## src/rtl/comm_pkg.sv

```systemverilog
`default_nettype none
// ==========================================================================
// comm_pkg : shared types and width helpers for the N-byte command master
// Rev 1.0
// ==========================================================================
package comm_pkg;

  typedef enum logic [1:0] {
    IDLE    = 2'd0,
    LOAD    = 2'd1,
    TX_WAIT = 2'd2,
    RX_WAIT = 2'd3
  } state_t;

  // Widths depend on the instantiating module's parameters, so they are
  // provided as constant functions rather than fixed localparams.
  function automatic int cmd_cnt_w(input int cmd_bytes);
    return $clog2(cmd_bytes + 1);
  endfunction

  function automatic int rsp_cnt_w(input int rsp_bytes);
    return $clog2(rsp_bytes + 1);
  endfunction

  function automatic int to_w(input int timeout_cyc);
    return (timeout_cyc < 2) ? 1 : $clog2(timeout_cyc);
  endfunction

endpackage
`default_nettype wire

```

## src/rtl/comm_timeout.sv

```systemverilog
`default_nettype none
// ==========================================================================
// comm_timeout : loadable down-counter flagging an expired response window
// Rev 1.0
// ==========================================================================
module comm_timeout
  import comm_pkg::*;
#(
  parameter int TIMEOUT_CYC = 1_000_000
) (
  input  logic clk,
  input  logic rst_n,
  input  logic load,
  input  logic en,
  output logic expired
);

  localparam int              TO_W   = to_w(TIMEOUT_CYC);
  localparam logic [TO_W-1:0] RELOAD = TO_W'(TIMEOUT_CYC - 1);

  logic [TO_W-1:0] count;

  always_ff @(posedge clk or negedge rst_n) begin
    if (!rst_n) begin
      count <= '0;
    end else if (load) begin
      count <= RELOAD;
    end else if (en && (count != '0)) begin
      count <= count - TO_W'(1);
    end
  end

  // Expiry is the TIMEOUT_CYC-th enabled cycle after a load.
  assign expired = en && (count == '0);

endmodule
`default_nettype wire

```

## src/rtl/comm_master_nbyte.sv

```systemverilog
`default_nettype none
// ==========================================================================
// comm_master_nbyte : sends a CMD_BYTES command over a byte UART, then
// collects a RSP_BYTES response under a per-byte timeout.  Rev 1.0
// ==========================================================================
module comm_master_nbyte
  import comm_pkg::*;
#(
  parameter int CMD_BYTES   = 2,
  parameter int RSP_BYTES   = 1,
  parameter int TIMEOUT_CYC = 1_000_000
) (
  input  logic                   clk,
  input  logic                   rst_n,
  input  logic                   snd_cmd,
  input  logic [8*CMD_BYTES-1:0] cmd,
  output logic                   trmt,
  output logic [7:0]             tx_data,
  input  logic                   tx_done,
  input  logic                   rx_rdy,
  input  logic [7:0]             rx_data,
  output logic                   clr_rdy,
  output logic                   busy,
  output logic                   cmd_cmplt,
  output logic                   resp_cmplt,
  output logic                   timeout,
  output logic [8*RSP_BYTES-1:0] resp
);

  localparam int CMD_W     = 8 * CMD_BYTES;
  localparam int RSP_W     = 8 * RSP_BYTES;
  localparam int CMD_CNT_W = cmd_cnt_w(CMD_BYTES);
  localparam int RSP_CNT_W = rsp_cnt_w(RSP_BYTES);

  state_t                 state, state_nxt;
  logic [CMD_W-1:0]       shreg;
  logic [7:0]             tx_byte;
  logic                   gap;
  logic [CMD_CNT_W-1:0]   sent_cnt;
  logic [RSP_CNT_W-1:0]   rx_cnt;
  logic [RSP_W-1:0]       resp_q;
  logic                   cmd_cmplt_q, resp_cmplt_q, timeout_q;

  logic accept, tx_more, tx_last, reload_byte;
  logic rx_take, rx_last, rx_expire;
  logic to_load, to_en, to_expired;

  comm_timeout #(
    .TIMEOUT_CYC(TIMEOUT_CYC)
  ) u_timeout (
    .clk    (clk),
    .rst_n  (rst_n),
    .load   (to_load),
    .en     (to_en),
    .expired(to_expired)
  );

  always_ff @(posedge clk or negedge rst_n) begin
    if (!rst_n) begin
      state <= IDLE;
    end else begin
      state <= state_nxt;
    end
  end

  always_comb begin
    state_nxt   = state;
    accept      = 1'b0;
    tx_more     = 1'b0;
    tx_last     = 1'b0;
    reload_byte = 1'b0;
    rx_take     = 1'b0;
    rx_last     = 1'b0;
    rx_expire   = 1'b0;
    case (state)
      IDLE: begin
        if (snd_cmd) begin
          accept    = 1'b1;
          state_nxt = LOAD;
        end
      end
      LOAD: begin
        state_nxt = TX_WAIT;
      end
      TX_WAIT: begin
        // After a shift, one cycle refreshes the registered tx byte.
        if (gap) begin
          reload_byte = 1'b1;
          state_nxt   = LOAD;
        end else if (tx_done) begin
          if (sent_cnt == CMD_CNT_W'(CMD_BYTES - 1)) begin
            tx_last   = 1'b1;
            state_nxt = RX_WAIT;
          end else begin
            tx_more = 1'b1;
          end
        end
      end
      RX_WAIT: begin
        // A byte arriving on the expiry cycle takes priority.
        if (rx_rdy) begin
          rx_take = 1'b1;
          if (rx_cnt == RSP_CNT_W'(RSP_BYTES - 1)) begin
            rx_last   = 1'b1;
            state_nxt = IDLE;
          end
        end else if (to_expired) begin
          rx_expire = 1'b1;
          state_nxt = IDLE;
        end
      end
      default: begin
        state_nxt = IDLE;
      end
    endcase
  end

  always_ff @(posedge clk or negedge rst_n) begin
    if (!rst_n) begin
      shreg        <= '0;
      tx_byte      <= '0;
      gap          <= 1'b0;
      sent_cnt     <= '0;
      rx_cnt       <= '0;
      resp_q       <= '0;
      cmd_cmplt_q  <= 1'b0;
      resp_cmplt_q <= 1'b0;
      timeout_q    <= 1'b0;
    end else begin
      cmd_cmplt_q  <= tx_last;
      resp_cmplt_q <= rx_last;
      timeout_q    <= rx_expire;
      if (accept) begin
        shreg    <= cmd;
        tx_byte  <= cmd[CMD_W-1 -: 8];
        sent_cnt <= '0;
        gap      <= 1'b0;
      end
      if (tx_more) begin
        shreg    <= shreg << 8;
        sent_cnt <= sent_cnt + CMD_CNT_W'(1);
        gap      <= 1'b1;
      end
      if (reload_byte) begin
        tx_byte <= shreg[CMD_W-1 -: 8];
        gap     <= 1'b0;
      end
      if (tx_last) begin
        resp_q <= '0;
        rx_cnt <= '0;
      end
      if (rx_take) begin
        resp_q <= (resp_q << 8) | RSP_W'(rx_data);
        rx_cnt <= rx_cnt + RSP_CNT_W'(1);
      end
    end
  end

  assign to_load = tx_last | rx_take;
  assign to_en   = (state == RX_WAIT) & ~rx_rdy;

  // Bytes are consumed in every state; only RX_WAIT keeps them.
  assign clr_rdy    = rx_rdy & rst_n;
  assign trmt       = (state == LOAD);
  assign tx_data    = tx_byte;
  assign busy       = (state != IDLE);
  assign cmd_cmplt  = cmd_cmplt_q;
  assign resp_cmplt = resp_cmplt_q;
  assign timeout    = timeout_q;
  assign resp       = resp_q;

endmodule
`default_nettype wire

```

## config.mk

```make
export PLATFORM = asap7
export DESIGN_NAME = comm_master_nbyte
export DESIGN_NICKNAME = d
export VERILOG_FILES = /design/src/rtl/comm_pkg.sv /design/src/rtl/comm_timeout.sv /design/src/rtl/comm_master_nbyte.sv
export SDC_FILE = /design/constraint.sdc
export NUM_CORES = 1
export LEC_CHECK = 0
export ABC_AREA = 0
export ABC_CLOCK_PERIOD_IN_PS = 405
export BUFFER_PORTS_ARGS = -buffer_cell BUFx2_ASAP7_75t_R
export CORE_UTILIZATION = 55
export CORNER = TC
export DETAILED_ROUTE_END_ITERATION = 8
export PLACE_DENSITY = 0.78
export SLEW_MARGIN = 5
export SYNTH_ARGS = -nofsm -noshare
export SYNTH_HDL_FRONTEND = slang
export SYNTH_HIERARCHICAL = 1
export SYNTH_MINIMUM_KEEP_SIZE = 0
export SYNTH_SLANG_ARGS = --single-unit
```

## constraint.sdc

```tcl
# times in ps, capacitances in fF
create_clock -name clk -period 405 [get_ports clk]
set_input_delay 60.75 -clock clk [delete_from_list [all_inputs] [get_ports clk]]
set_output_delay 60.75 -clock clk [all_outputs]
set_load 2 [all_outputs]
```

# Word level (Yosys, flattened, before mapping)
# Index checks and enable logic that the tools add are counted.
# Widths: inputs -> output; s select.
# classes
addsub	3
n_mux	43
n_eq_ne	9
bitwise_logic	4
n_reduce_logical	12
# op_table
op	n
$mux 20	2
$mux 16	2
$mux 8	4
$mux 1	25
$logic_not 20->1	1
$reduce_bool 20->1	1
$sub 20x1->20 const B	1
$mux 2	9
$ne 3x3->1 const B	4
$reduce_bool 2->1	5
$pmux 2 s4	1
$reduce_and 5->1	1
$eq 2x1->1 const B	2
$eq 2x2->1 const B	2
$reduce_bool 3->1	1
$add 2x1->2 const B	1
$and 1x1->1	2
$logic_and 1x1->1	2
$logic_not 2->1	1
$ne 2x2->1 const B	1
$add 1x1->1 const B	1
$not 1->1	1
$or 1x1->1	1
# totals
register_bits	61
out_inout_bits	22
elab_cells	82
inputBits	29

# Logic depth before layout (Yosys ltp)
# Gate-level depths: netlist (run 1).
# logic_depth
word_depth	7
mapped_depth	10
ltp_nobuf	7

# Cells and area by module
# Netlist (run 1), hierarchy kept.
# modules_own_cells
module	seq_area_each_um2	cells_per_inst	area_each_um2	n_inst
comm_master_nbyte	15.542	196	29.918	1
comm_timeout	7.582	109	17.379	1

# Worst setup path before layout (run 1)
# OpenSTA, ideal clock, no wires.
# synth_path
path_type	flip-flop to flip-flop
start	register sent_cnt[0]
end	register u_timeout.count[0]
n_path_buf	3
arrival_ps	301.2
t_required_ps	378.1
path_stages_with_launch	11
setup_time_ps	26.9
synth_period_minus_slack_ps	328.1
slack_ps	76.9
path_cell_list	DFFASRHQNx1 > INVx1 > NAND2x2 > OR5x1 > BUFx2 > INVx2 > OR2x2 > BUFx2 > INVx1 > BUFx2 > NAND2x1
# synth_between
elab_chain_cells	7
word_cells_on_any_way	8
cone_classes	1 x eq/ne; 5 x mux; 1 x bitwise; 1 x reduce/logical
# synth_lines
element	line	rtl
start, declared	comm_master_nbyte.sv:39	logic [CMD_CNT_W-1:0] sent_cnt;
start signal, assigned	comm_master_nbyte.sv:141	sent_cnt <= sent_cnt + CMD_CNT_W'(1);
$eq 2x1->1 (*)	comm_master_nbyte.sv:91	if (sent_cnt == CMD_CNT_W'(CMD_BYTES - 1)) begin
$mux 1 (*)	comm_master_nbyte.sv:91	
$mux 1 (*)	comm_master_nbyte.sv:90	end else if (tx_done) begin
$mux 1 (*)	comm_master_nbyte.sv:87	if (gap) begin
$mux 1 (*)	comm_master_nbyte.sv:75	case (state)
via tx_last	comm_master_nbyte.sv:44	logic accept, tx_more, tx_last, reload_byte;
$or 1x1->1 (*)	comm_master_nbyte.sv:159	assign to_load = tx_last | rx_take;
via to_load	comm_master_nbyte.sv:46	logic to_load, to_en, to_expired;
$mux 20 / $reduce_bool 2->1 (equally long branches)	-	
end signal, assigned	comm_timeout.sv:29	count <= count - TO_W'(1);
end, declared	comm_timeout.sv:21	logic [TO_W-1:0] count;
# Mark *: on every way through the listed nets, which the timed path passes. The rest lies on a longest branch.
# A chain may end at the register's enable or synchronous reset.

# Final worst setup path (run 1)
# layout_path
start	register state[0]
end	register u_timeout.count[15]
# layout_between
elab_chain_cells	4
word_cells_on_any_way	9
cone_classes	2 x eq/ne; 3 x mux; 2 x bitwise; 2 x reduce/logical
# layout_lines
element	line	rtl
start, declared	comm_master_nbyte.sv:35	state_t state, state_nxt;
start signal, assigned	comm_master_nbyte.sv:62	state <= state_nxt;
$eq 2x2->1	comm_master_nbyte.sv:75	
$mux 1	comm_master_nbyte.sv:75	
$or 1x1->1 (*)	comm_master_nbyte.sv:159	
via to_load	comm_master_nbyte.sv:46	
$mux 20 / $reduce_bool 2->1 (equally long branches)	-	
# Marks and branches as above.

==> results.ini, run 1 <==
[die]
die_w_um=11.3
die_h_um=11.3
rows=34
core_um2=84.8
start_util_pct=55.8
dieArea_um2=127
ios=51

[logic_synthesis]
syn_avg_cell_area_um2=0.155
async_reset_ff_share_pct=100
synthFlopType=DFFASRHQNx1
synthDistinctLibCells=35
synth-seq-area-share_pct=48.9
synth-seq-cells=61
netlist_instances=305
ys.warnings.count=33
netlist_area_um2=47.3

[clock_network]
cts_buffer_depth=2
hold_buffers=0
cts_setup_buffers=0
cts_sinks=61
cts_resized=0
clkTransAtPathRegs_ps=33
cts-htree-levels=3
cts_root_buffer=BUFx2
cts_tree=built
clock_latency_ps=63
numCtsBuffers=9

[worst_setup_path]
r2r_end=u_timeout/count[15]$_DFFE_PN0P_
path_cells=NOR2x1 > AND2x2 > OR2x2 > INVx1 > OA21x2
r2r-start=state[0]$_DFFE_PN0P_
slowest_delay_ps=98
cp_max_fo=11
critical_path.top_delay_family=simple AND/OR/NAND/NOR gates
worstPathRequired_ps=449
arrival_ps=418
cp-start-kind=register
worst-path-buf-inv=1
ff2ff_setup_slack_ps=32
crit_type=reg2reg
slowest_stage=DFFASRHQNx1
cp-end-kind=register
r2r_cells=5

[timing]
final_max_slew_viol_count=0
timing.fmax_mhz=2680
relSlewSlack_pct=42.2
min_period_over_period_pct=92.2
rsz0062_at_grt=false
period_needed_ps=373
finalSetupViolations=0
worst_pin_slew_ps=185
clock_skew_ps=6.14
final_hold_viol_count=0
finalSetupTns_ps=0

[drt]
drt_wl_total_um=762
m3_wirelength_um=357
vias_per_cell=6.41
wl_m4_um=82
drt_iter0_markers=100
detailedRoute.firstPassIterationCount=4
vias=3107
post_drt_wl_per_cell_um=1.57
ant_nets=0
wl_m2_um=289
drcViolationCount=0

[final_layout]
drive_gt1_share_pct=31.9
diodes=0
regArea_um2=23.1
fin_nets=441
fin_util_pct=65.6
stdcell_area_um2=55.6
multi_input_area_um2=20.7
fill_cells=473
syn_to_final_growth_pct=17.5

[placed_design]
dp_hpwl_um=552
globalplace.congestion=0.551
port_buffers=50
placed_area_um2=54.0

[global_routing]
grt_max_degree=62
grtUsageTotal_pct=7.97
grt-ovfl-total=0
grt_pass1_vias=2993
grt_pass1_wl_mm=1.31

[hold_path]
holdPathStages=2
hp-start=rx_data[7]
min_to=resp[7]$_DFFE_PN0P_
hp-class=in2reg

[power_and_ir_drop]
cellLeakagePower_nw=36.8
ir_worst_vdd_mv=3.81
power_density_mw_per_mm2=13000

[outcome]
outcome=completed

[flow_run]
maxCapViolCount=0

==> layer usage <==
metal  up-vias  GRT usage, %  part of all wire (%)
M1        1185             -                     -
M2        1713          19.2                    38
M3         173          14.5                    47
M4          36          2.71                    11
M5           0          3.22                   4.3
M6           0             0                     0
M7           -             0                     0
==> area by class of cell <==
type / instances / area share, %
Clock buffer: 12 / 2.23
Clock inverter: 4 / 0.603
Inverter: 33 / 2.73
Multi-Input combinational cell: 192 / 37.3
Sequential cell: 61 / 41.6
Tap cell: 68 / 3.57
Tie cell: 61 / 4.80
Timing Repair Buffer: 54 / 7.19
==> synth_stat cells (2+ instances only) <==
cell type	instances	area share, %
NAND2x2	2	0.62
TIEHIx1	2	0.18
AND3x1	20	3.7
AND2x2	12	2.2
BUFx2	10	1.5
XNOR2x2	3	1.0
AO32x1	11	2.7
AND5x2	2	1.2
BUFx3	2	0.37
BUFx6f	2	0.62
NOR2x1	16	3.0
OA31x2	2	0.92
DFFASRHQNx1	61	49
AND3x4	2	0.86
OAI21x1	3	0.74
BUFx12f	2	1.1
OA21x2	11	2.4
XNOR2x1	2	0.74
AO21x1	8	1.5
OR2x2	4	0.74
NAND2x1	30	5.5
AND4x1	7	1.5
NAND3x1	3	1.0
XOR2x2	4	1.4
AOI21x1	22	5.4
INVx1	31	2.9
OR3x1	7	1.3
OA211x2	17	4.2
==> placed cells by master, fill, tap and decap left out, types with 2 or more instances in the layout <==
cell	n
AOI21x1	22
NOR2x1	16
XNOR2x1	2
OR3x1	7
AO21x1	8
BUFx3	4
OA21x2	11
NAND3x1	3
AND3x1	20
OA31x2	2
INVx1	31
AND2x2	12
OAI21x1	3
AO32x1	11
INVx4	3
OA211x2	17
NAND2x2	2
AND5x2	2
AND4x1	7
DFFASRHQNx1	61
AND3x4	2
XOR2x2	4
OR2x2	4
TIEHIx1	61
XNOR2x2	3
BUFx2	59
BUFx10	2
NAND2x1	30
==> cells by family after synthesis <==
group	count (synthesis)	share of synthesized area (%)
flip-flops	61	48.9
XOR/XNOR	10	3.48
AND/OR/NAND/NOR	108	22.5
AO/OA/AOI/OAI	74	17.8
other	2	0.185
buffers and inverters	50	7.09
==> state kept, by name (all words and copies together), names as in the netlist <==
signal	count
state	2
sent_cnt	2
gap	1
shreg	16
timeout	1
u_timeout/count	20
tx_data	8
resp_cmplt	1
cmd_cmplt	1
resp	8
rx_cnt	1
==> worst max-delay path by stage <==
stage | cells past startpoint | end | start | slack (ps)
after detailed placement | 5 | u_timeout/count[15]$_DFFE_PN0P_ | state[0]$_DFFE_PN0P_ | 39
after global routing | 5 | u_timeout/count[15]$_DFFE_PN0P_ | state[0]$_DFFE_PN0P_ | 14
after global placement | 5 | u_timeout/count[15]$_DFFE_PN0P_ | state[0]$_DFFE_PN0P_ | 46
final | 5 | u_timeout/count[15]$_DFFE_PN0P_ | state[0]$_DFFE_PN0P_ | 32
after floorplan | 10 | u_timeout/count[0]$_DFFE_PN0P_ | sent_cnt[0]$_DFFE_PN0P_ | 77
after CTS | 5 | u_timeout/count[15]$_DFFE_PN0P_ | state[0]$_DFFE_PN0P_ | 32
==> report_power, final <==
part	leakage, nW	internal [W]	switching [W]
clock network	1.85	0.0000554	0.0000673
registers	10.7	0.000248	0.0000473
logic	24.3	0.000148	0.000156
total	36.8	0.000452	0.000270
==> worst reg2reg max path: stages, from the launching register on <==
cell	delay (ps)
DFFASRHQNx1	98
NOR2x1	53
AND2x2	54
OR2x2	49
INVx1	62
OA21x2	40
==> through the flow <==
step           std cells  setup WS (ps)  hold slack [ps]  total power, W
6_report             485           31.6             16.3        0.000722
5_1_grt              485           13.7             9.65        0.000753
4_1_cts              485           32.3             13.6        0.000725
3_5_place_dp         469           38.9             57.4        0.000606
3_3_place_gp         469           45.9             55.9        0.000601
2_1_floorplan        364           76.9             39.6        0.000567
Power figures use the tool's default switching activity.
==> run 2: changes to the inputs <==
==> constraint.sdc (replaced) <==
# times in ps, capacitances in fF
create_clock -name clk -period 405 [get_ports clk]
set_input_delay 81 -clock clk [delete_from_list [all_inputs] [get_ports clk]]
set_output_delay 81 -clock clk [all_outputs]
set_load 2 [all_outputs]
==> results.ini, run 2 (synthesis gave the netlist of run 1 again) <==
[timing]
final_hold_viol_count=0  ; unchanged
finalSetupViolations=0  ; unchanged
relSlewSlack_pct=44.4  ; +2.2 points
final_max_slew_viol_count=0  ; unchanged
timing.fmax_mhz=3020  ; +13%
period_needed_ps=331  ; -42.2 ps
clock_skew_ps=6.29  ; +0.146 ps
worst_pin_slew_ps=178  ; -7.19 ps
finalSetupTns_ps=0  ; unchanged
rsz0062_at_grt=false
min_period_over_period_pct=81.8  ; -10 points

[hold_path]
holdPathStages=2  ; unchanged
hp-start=rx_data[2]
min_to=resp[2]$_DFFE_PN0P_
hp-class=in2reg

[power_and_ir_drop]
total_power_w=0.000728  ; +0.86%
power_density_mw_per_mm2=13100  ; +0.68%
cellLeakagePower_nw=36.9  ; +0.28%
ir_worst_vdd_mv=4.17  ; +9.3%

[worst_setup_path]
arrival_ps=373  ; -45 ps
r2r-start=sent_cnt[0]$_DFFE_PN0P_
r2r_cells=7  ; +2
cp_max_fo=12  ; +1
critPathLaunch=sent_cnt[0]$_DFFE_PN0P_
ff2ff_setup_slack_ps=74  ; +42 ps
cp-end-kind=register
worstPathRequired_ps=447  ; -2 ps
r2r_end=u_timeout/count[18]$_DFFE_PN0P_
crit_type=reg2reg
cp-start-kind=register

[die]
ios=51  ; unchanged
die_w_um=11.3  ; unchanged
rows=34  ; unchanged
start_util_pct=55.8  ; unchanged
dieArea_um2=127  ; unchanged
core_um2=84.8  ; unchanged
die_h_um=11.3  ; unchanged

[placed_design]
port_buffers=50  ; unchanged
globalplace.congestion=0.544  ; -1.3%
dp_hpwl_um=563  ; +1.9%

[final_layout]
diodes=0  ; unchanged
largest_reg_flops=20  ; unchanged
layout_common_cells=DFFASRHQNx1, TIEHIx1, BUFx2, INVx1, NAND2x1
drive_gt1_share_pct=32.1  ; +0.16 points
largest_register=u_timeout/count
fin_nets=442  ; +0.23%
largestRegisters=u_timeout/count: 20 flops, shreg: 16 flops
syn_to_final_growth_pct=17.8

[drt]
drt_wl_total_um=789  ; +3.5%
post_drt_wl_per_cell_um=1.62  ; +3.3%
drcViolationCount=0  ; unchanged
drt_iter0_markers=102  ; +2.0%
vias=3170  ; +2.0%
vias_per_cell=6.52  ; +1.8%
ant_nets=0  ; unchanged
detailedRoute.firstPassIterationCount=4  ; unchanged

[clock_network]
cts_tree=built
cts_setup_buffers=0  ; unchanged
cts_resized=0  ; unchanged
cts_sinks=61  ; unchanged
clock_latency_ps=62  ; about the same
hold_buffers=0  ; unchanged
cts_buffer_depth=2  ; unchanged
cts_root_buffer=BUFx2
numCtsBuffers=9  ; unchanged
cts-htree-levels=3  ; unchanged
clkTransAtPathRegs_ps=34  ; about the same

[outcome]
outcome=completed

[global_routing]
grtUsageTotal_pct=8.00  ; +0.030 points
grt_pass1_vias=2909  ; -2.8%
grt_max_degree=62  ; unchanged
grt_pass1_wl_mm=1.31  ; -0.31%
grt-ovfl-total=0  ; unchanged

[flow_run]
maxCapViolCount=0  ; unchanged

## run 2: worst max-delay path: stages (launching register included)
cell	delay [ps]
DFFASRHQNx1	64
INVx1	25
NAND2x2	25
OR5x1	80
INVx2	17
OR2x2	23
INVx1	44
NAND2x1	30
## run 2: layer usage
layer / routed length, um / global-route usage (%)
M2: 292 / 19.2
M3: 374 / 14.7
M6: 0 / 0
M7: 0 / 0
M4: 96 / 3.10
M5: 26 / 2.71
## run 2: metrics by stage
step           setup slack [ps]  utilization [%]  cell area, um^2  std cells  hold WS (ps)
6_report                   73.8             65.7             55.7        486          35.7
5_1_grt                    61.8             65.7             55.7        486          30.4
4_1_cts                    75.5             65.7             55.7        486          33.8
3_5_place_dp               74.8             63.8             54.1        470          56.5
3_3_place_gp               78.1             63.8             54.1        470          55.9
2_1_floorplan              76.9                -             49.9        364          55.7
## run 2: power by group
| group | internal, W | switching (W) |
|---|---|---|
| clock network | 0.0000573 | 0.0000669 |
| logic | 0.000151 | 0.000159 |
| registers | 0.000248 | 0.0000456 |
## run 2: final cells by class
class	count	area, um^2
Inverter	33	1.52
Multi-Input combinational cell	192	20.7
Clock buffer	12	1.27
Sequential cell	61	23.1
Timing Repair Buffer	55	4.08
Fill cell	438	29.1
Clock inverter	4	0.321
Tie cell	61	2.67
Tap cell	68	1.98
## run 2: how the worst max path moves through the flow
| stage | end | depth (start not counted) |
|---|---|---|
| after floorplan | u_timeout/count[0]$_DFFE_PN0P_ | 10 |
| after global placement | u_timeout/count[12]$_DFFE_PN0P_ | 7 |
| after detailed placement | u_timeout/count[12]$_DFFE_PN0P_ | 7 |
| after CTS | u_timeout/count[18]$_DFFE_PN0P_ | 7 |
| after global routing | u_timeout/count[18]$_DFFE_PN0P_ | 7 |
| final | u_timeout/count[18]$_DFFE_PN0P_ | 7 |
==> run 3: changes to the inputs <==
ABC_CLOCK_PERIOD_IN_PS = 340   (was 405)
clock period = 340 ps   (was 405 ps; I/O delays follow)
==> results.ini, run 3 (synthesis gave the netlist of run 1 again) <==
[die]
start_util_pct=55.8  ; unchanged
die_w_um=11.3  ; unchanged
core_um2=84.8  ; unchanged
die_h_um=11.3  ; unchanged
dieArea_um2=127  ; unchanged
rows=34  ; unchanged
ios=51  ; unchanged

[hold_path]
hp-class=in2reg

[final_layout]
layout_common_cells=DFFASRHQNx1, TIEHIx1, BUFx2, INVx1, NAND2x1
fill_cells=478  ; +9.1%
drive_gt1_share_pct=32.5  ; +0.48 points
fin_nets=446  ; +0.90%
largest_reg_flops=20  ; unchanged
syn_to_final_growth_pct=18.8
largestRegisters=u_timeout/count: 20 flops, shreg: 16 flops
largest_register=u_timeout/count
diodes=0  ; unchanged

[power_and_ir_drop]
cellLeakagePower_nw=37.8  ; +2.4%
power_density_mw_per_mm2=15800  ; +21%
ir_worst_vdd_mv=5.09  ; +22%

[global_routing]
grt_max_degree=62  ; unchanged
grt-ovfl-total=0  ; unchanged
grtUsageTotal_pct=8.25  ; +0.25 points
grt_pass1_vias=3009  ; +3.4%
grt_pass1_wl_mm=1.35  ; +3.3%

[drt]
drt_wl_total_um=811  ; +2.8%
wl_m2_um=308  ; +5.5%
post_drt_wl_per_cell_um=1.66  ; +2.2%
m3_wirelength_um=384  ; +2.7%
wl_m4_um=80  ; -17%
vias=3143  ; -0.85%
detailedRoute.firstPassIterationCount=4  ; unchanged
drt_iter0_markers=111  ; +8.8%
drcViolationCount=0  ; unchanged
ant_nets=0  ; unchanged
vias_per_cell=6.43  ; -1.5%

[clock_network]
cts_resized=0  ; unchanged
clock_latency_ps=62  ; about the same
cts_tree=built
hold_buffers=0  ; unchanged
clkTransAtPathRegs_ps=32  ; -2 ps
cts_setup_buffers=0  ; unchanged
cts_sinks=61  ; unchanged
cts-htree-levels=3  ; unchanged
cts_root_buffer=BUFx2
numCtsBuffers=9  ; unchanged
cts_buffer_depth=2  ; unchanged

[timing]
worst_pin_slew_ps=189  ; +11.4 ps
relSlewSlack_pct=40.9  ; -3.6 points
final_max_slew_viol_count=0  ; unchanged
min_period_over_period_pct=89.3  ; +7.6 points
period_needed_ps=304  ; -27.5 ps
rsz0062_at_grt=false
finalSetupViolations=0  ; unchanged
timing.fmax_mhz=3290  ; +9.0%
clock_skew_ps=6.10  ; -0.184 ps
whs_ps=23.4  ; -12.3 ps
finalSetupTns_ps=0  ; unchanged
final_hold_viol_count=0  ; unchanged

[worst_setup_path]
cp_max_fo=12  ; unchanged
worstPathRequired_ps=381  ; -66 ps
cp-end-kind=register
cp-start-kind=register
crit_type=reg2reg
arrival_ps=345  ; -28 ps

[outcome]
outcome=completed

[placed_design]
globalplace.congestion=0.536  ; -1.5%
port_buffers=50  ; unchanged
dp_hpwl_um=576  ; +2.4%

[flow_run]
maxCapViolCount=0  ; unchanged

==> run 3: final cells by class <==
| type | count | area [um^2] | area share, % |
|---|---|---|---|
| sequential | 61 | 23.1 | 41.2 |
| multi-input combinational | 192 | 20.7 | 36.9 |
| timing repair buffer | 59 | 4.43 | 7.89 |
| tie | 61 | 2.67 | 4.75 |
| tap | 68 | 1.98 | 3.53 |
| clock buffer | 14 | 1.65 | 2.93 |
| inverter | 33 | 1.52 | 2.70 |
| clock inverter | 1 | 0.0875 | 0.156 |
==> run 3: worst paths after layout <==
kind / start / endpoint / slack, ps / cells past startpoint
max: sent_cnt[0]$_DFFE_PN0P_ / u_timeout/count[18]$_DFFE_PN0P_ / 36 / 7
min: rx_data[0] / resp[0]$_DFFE_PN0P_ / 23 / 2
min reg2reg: shreg[9]$_DFFE_PN0P_ / tx_data[1]$_DFFE_PN0P_ / 49 / 1
max in group asynchronous: rst_n / shreg[7]$_DFFE_PN0P_ / 244 / 2
max reg2reg: sent_cnt[0]$_DFFE_PN0P_ / u_timeout/count[18]$_DFFE_PN0P_ / 36 / 7
min in group asynchronous: rst_n / resp[5]$_DFFE_PN0P_ / 45 / 2
==> run 3: critical path, stage by stage, from the launching register on <==
cell and delay (ps):
DFFASRHQNx1 64, INVx1 24, NAND2x2 25, OR5x1 60, INVx2 12, OR2x2 22
INVx1 43, NAND2x1 30
==> run 3: report_power, final <==
group | internal [W] | switching (W)
logic | 0.000184 | 0.000195
clock network | 0.0000865 | 0.0000764
registers | 0.000295 | 0.0000535
total | 0.000565 | 0.000324
==> run 3: layer usage <==
layer	global-route usage [%]	part of all wire [%]	vias up
M7	0	0	-
M6	0	0	0
M5	3.79	4.7	0
M4	2.52	9.9	40
M3	15.3	47	195
M2	19.3	38	1713
M1	-	-	1195
==> run 3: metrics by stage <==
| step | instance area [um^2] | setup slack, ps | util (%) | total power, W | cells |
|---|---|---|---|---|---|
| 2_1_floorplan | 49.9 | 11.9 | - | 0.000676 | 364 |
| 3_3_place_gp | 54.5 | 41.3 | 64.2 | 0.000726 | 474 |
| 3_5_place_dp | 54.5 | 39.2 | 64.2 | 0.000733 | 474 |
| 4_1_cts | 56.2 | 36.3 | 66.3 | 0.000892 | 489 |
| 5_1_grt | 56.2 | 24.1 | 66.3 | 0.000923 | 489 |
| 6_report | 56.2 | 36.3 | 66.3 | 0.000890 | 489 |
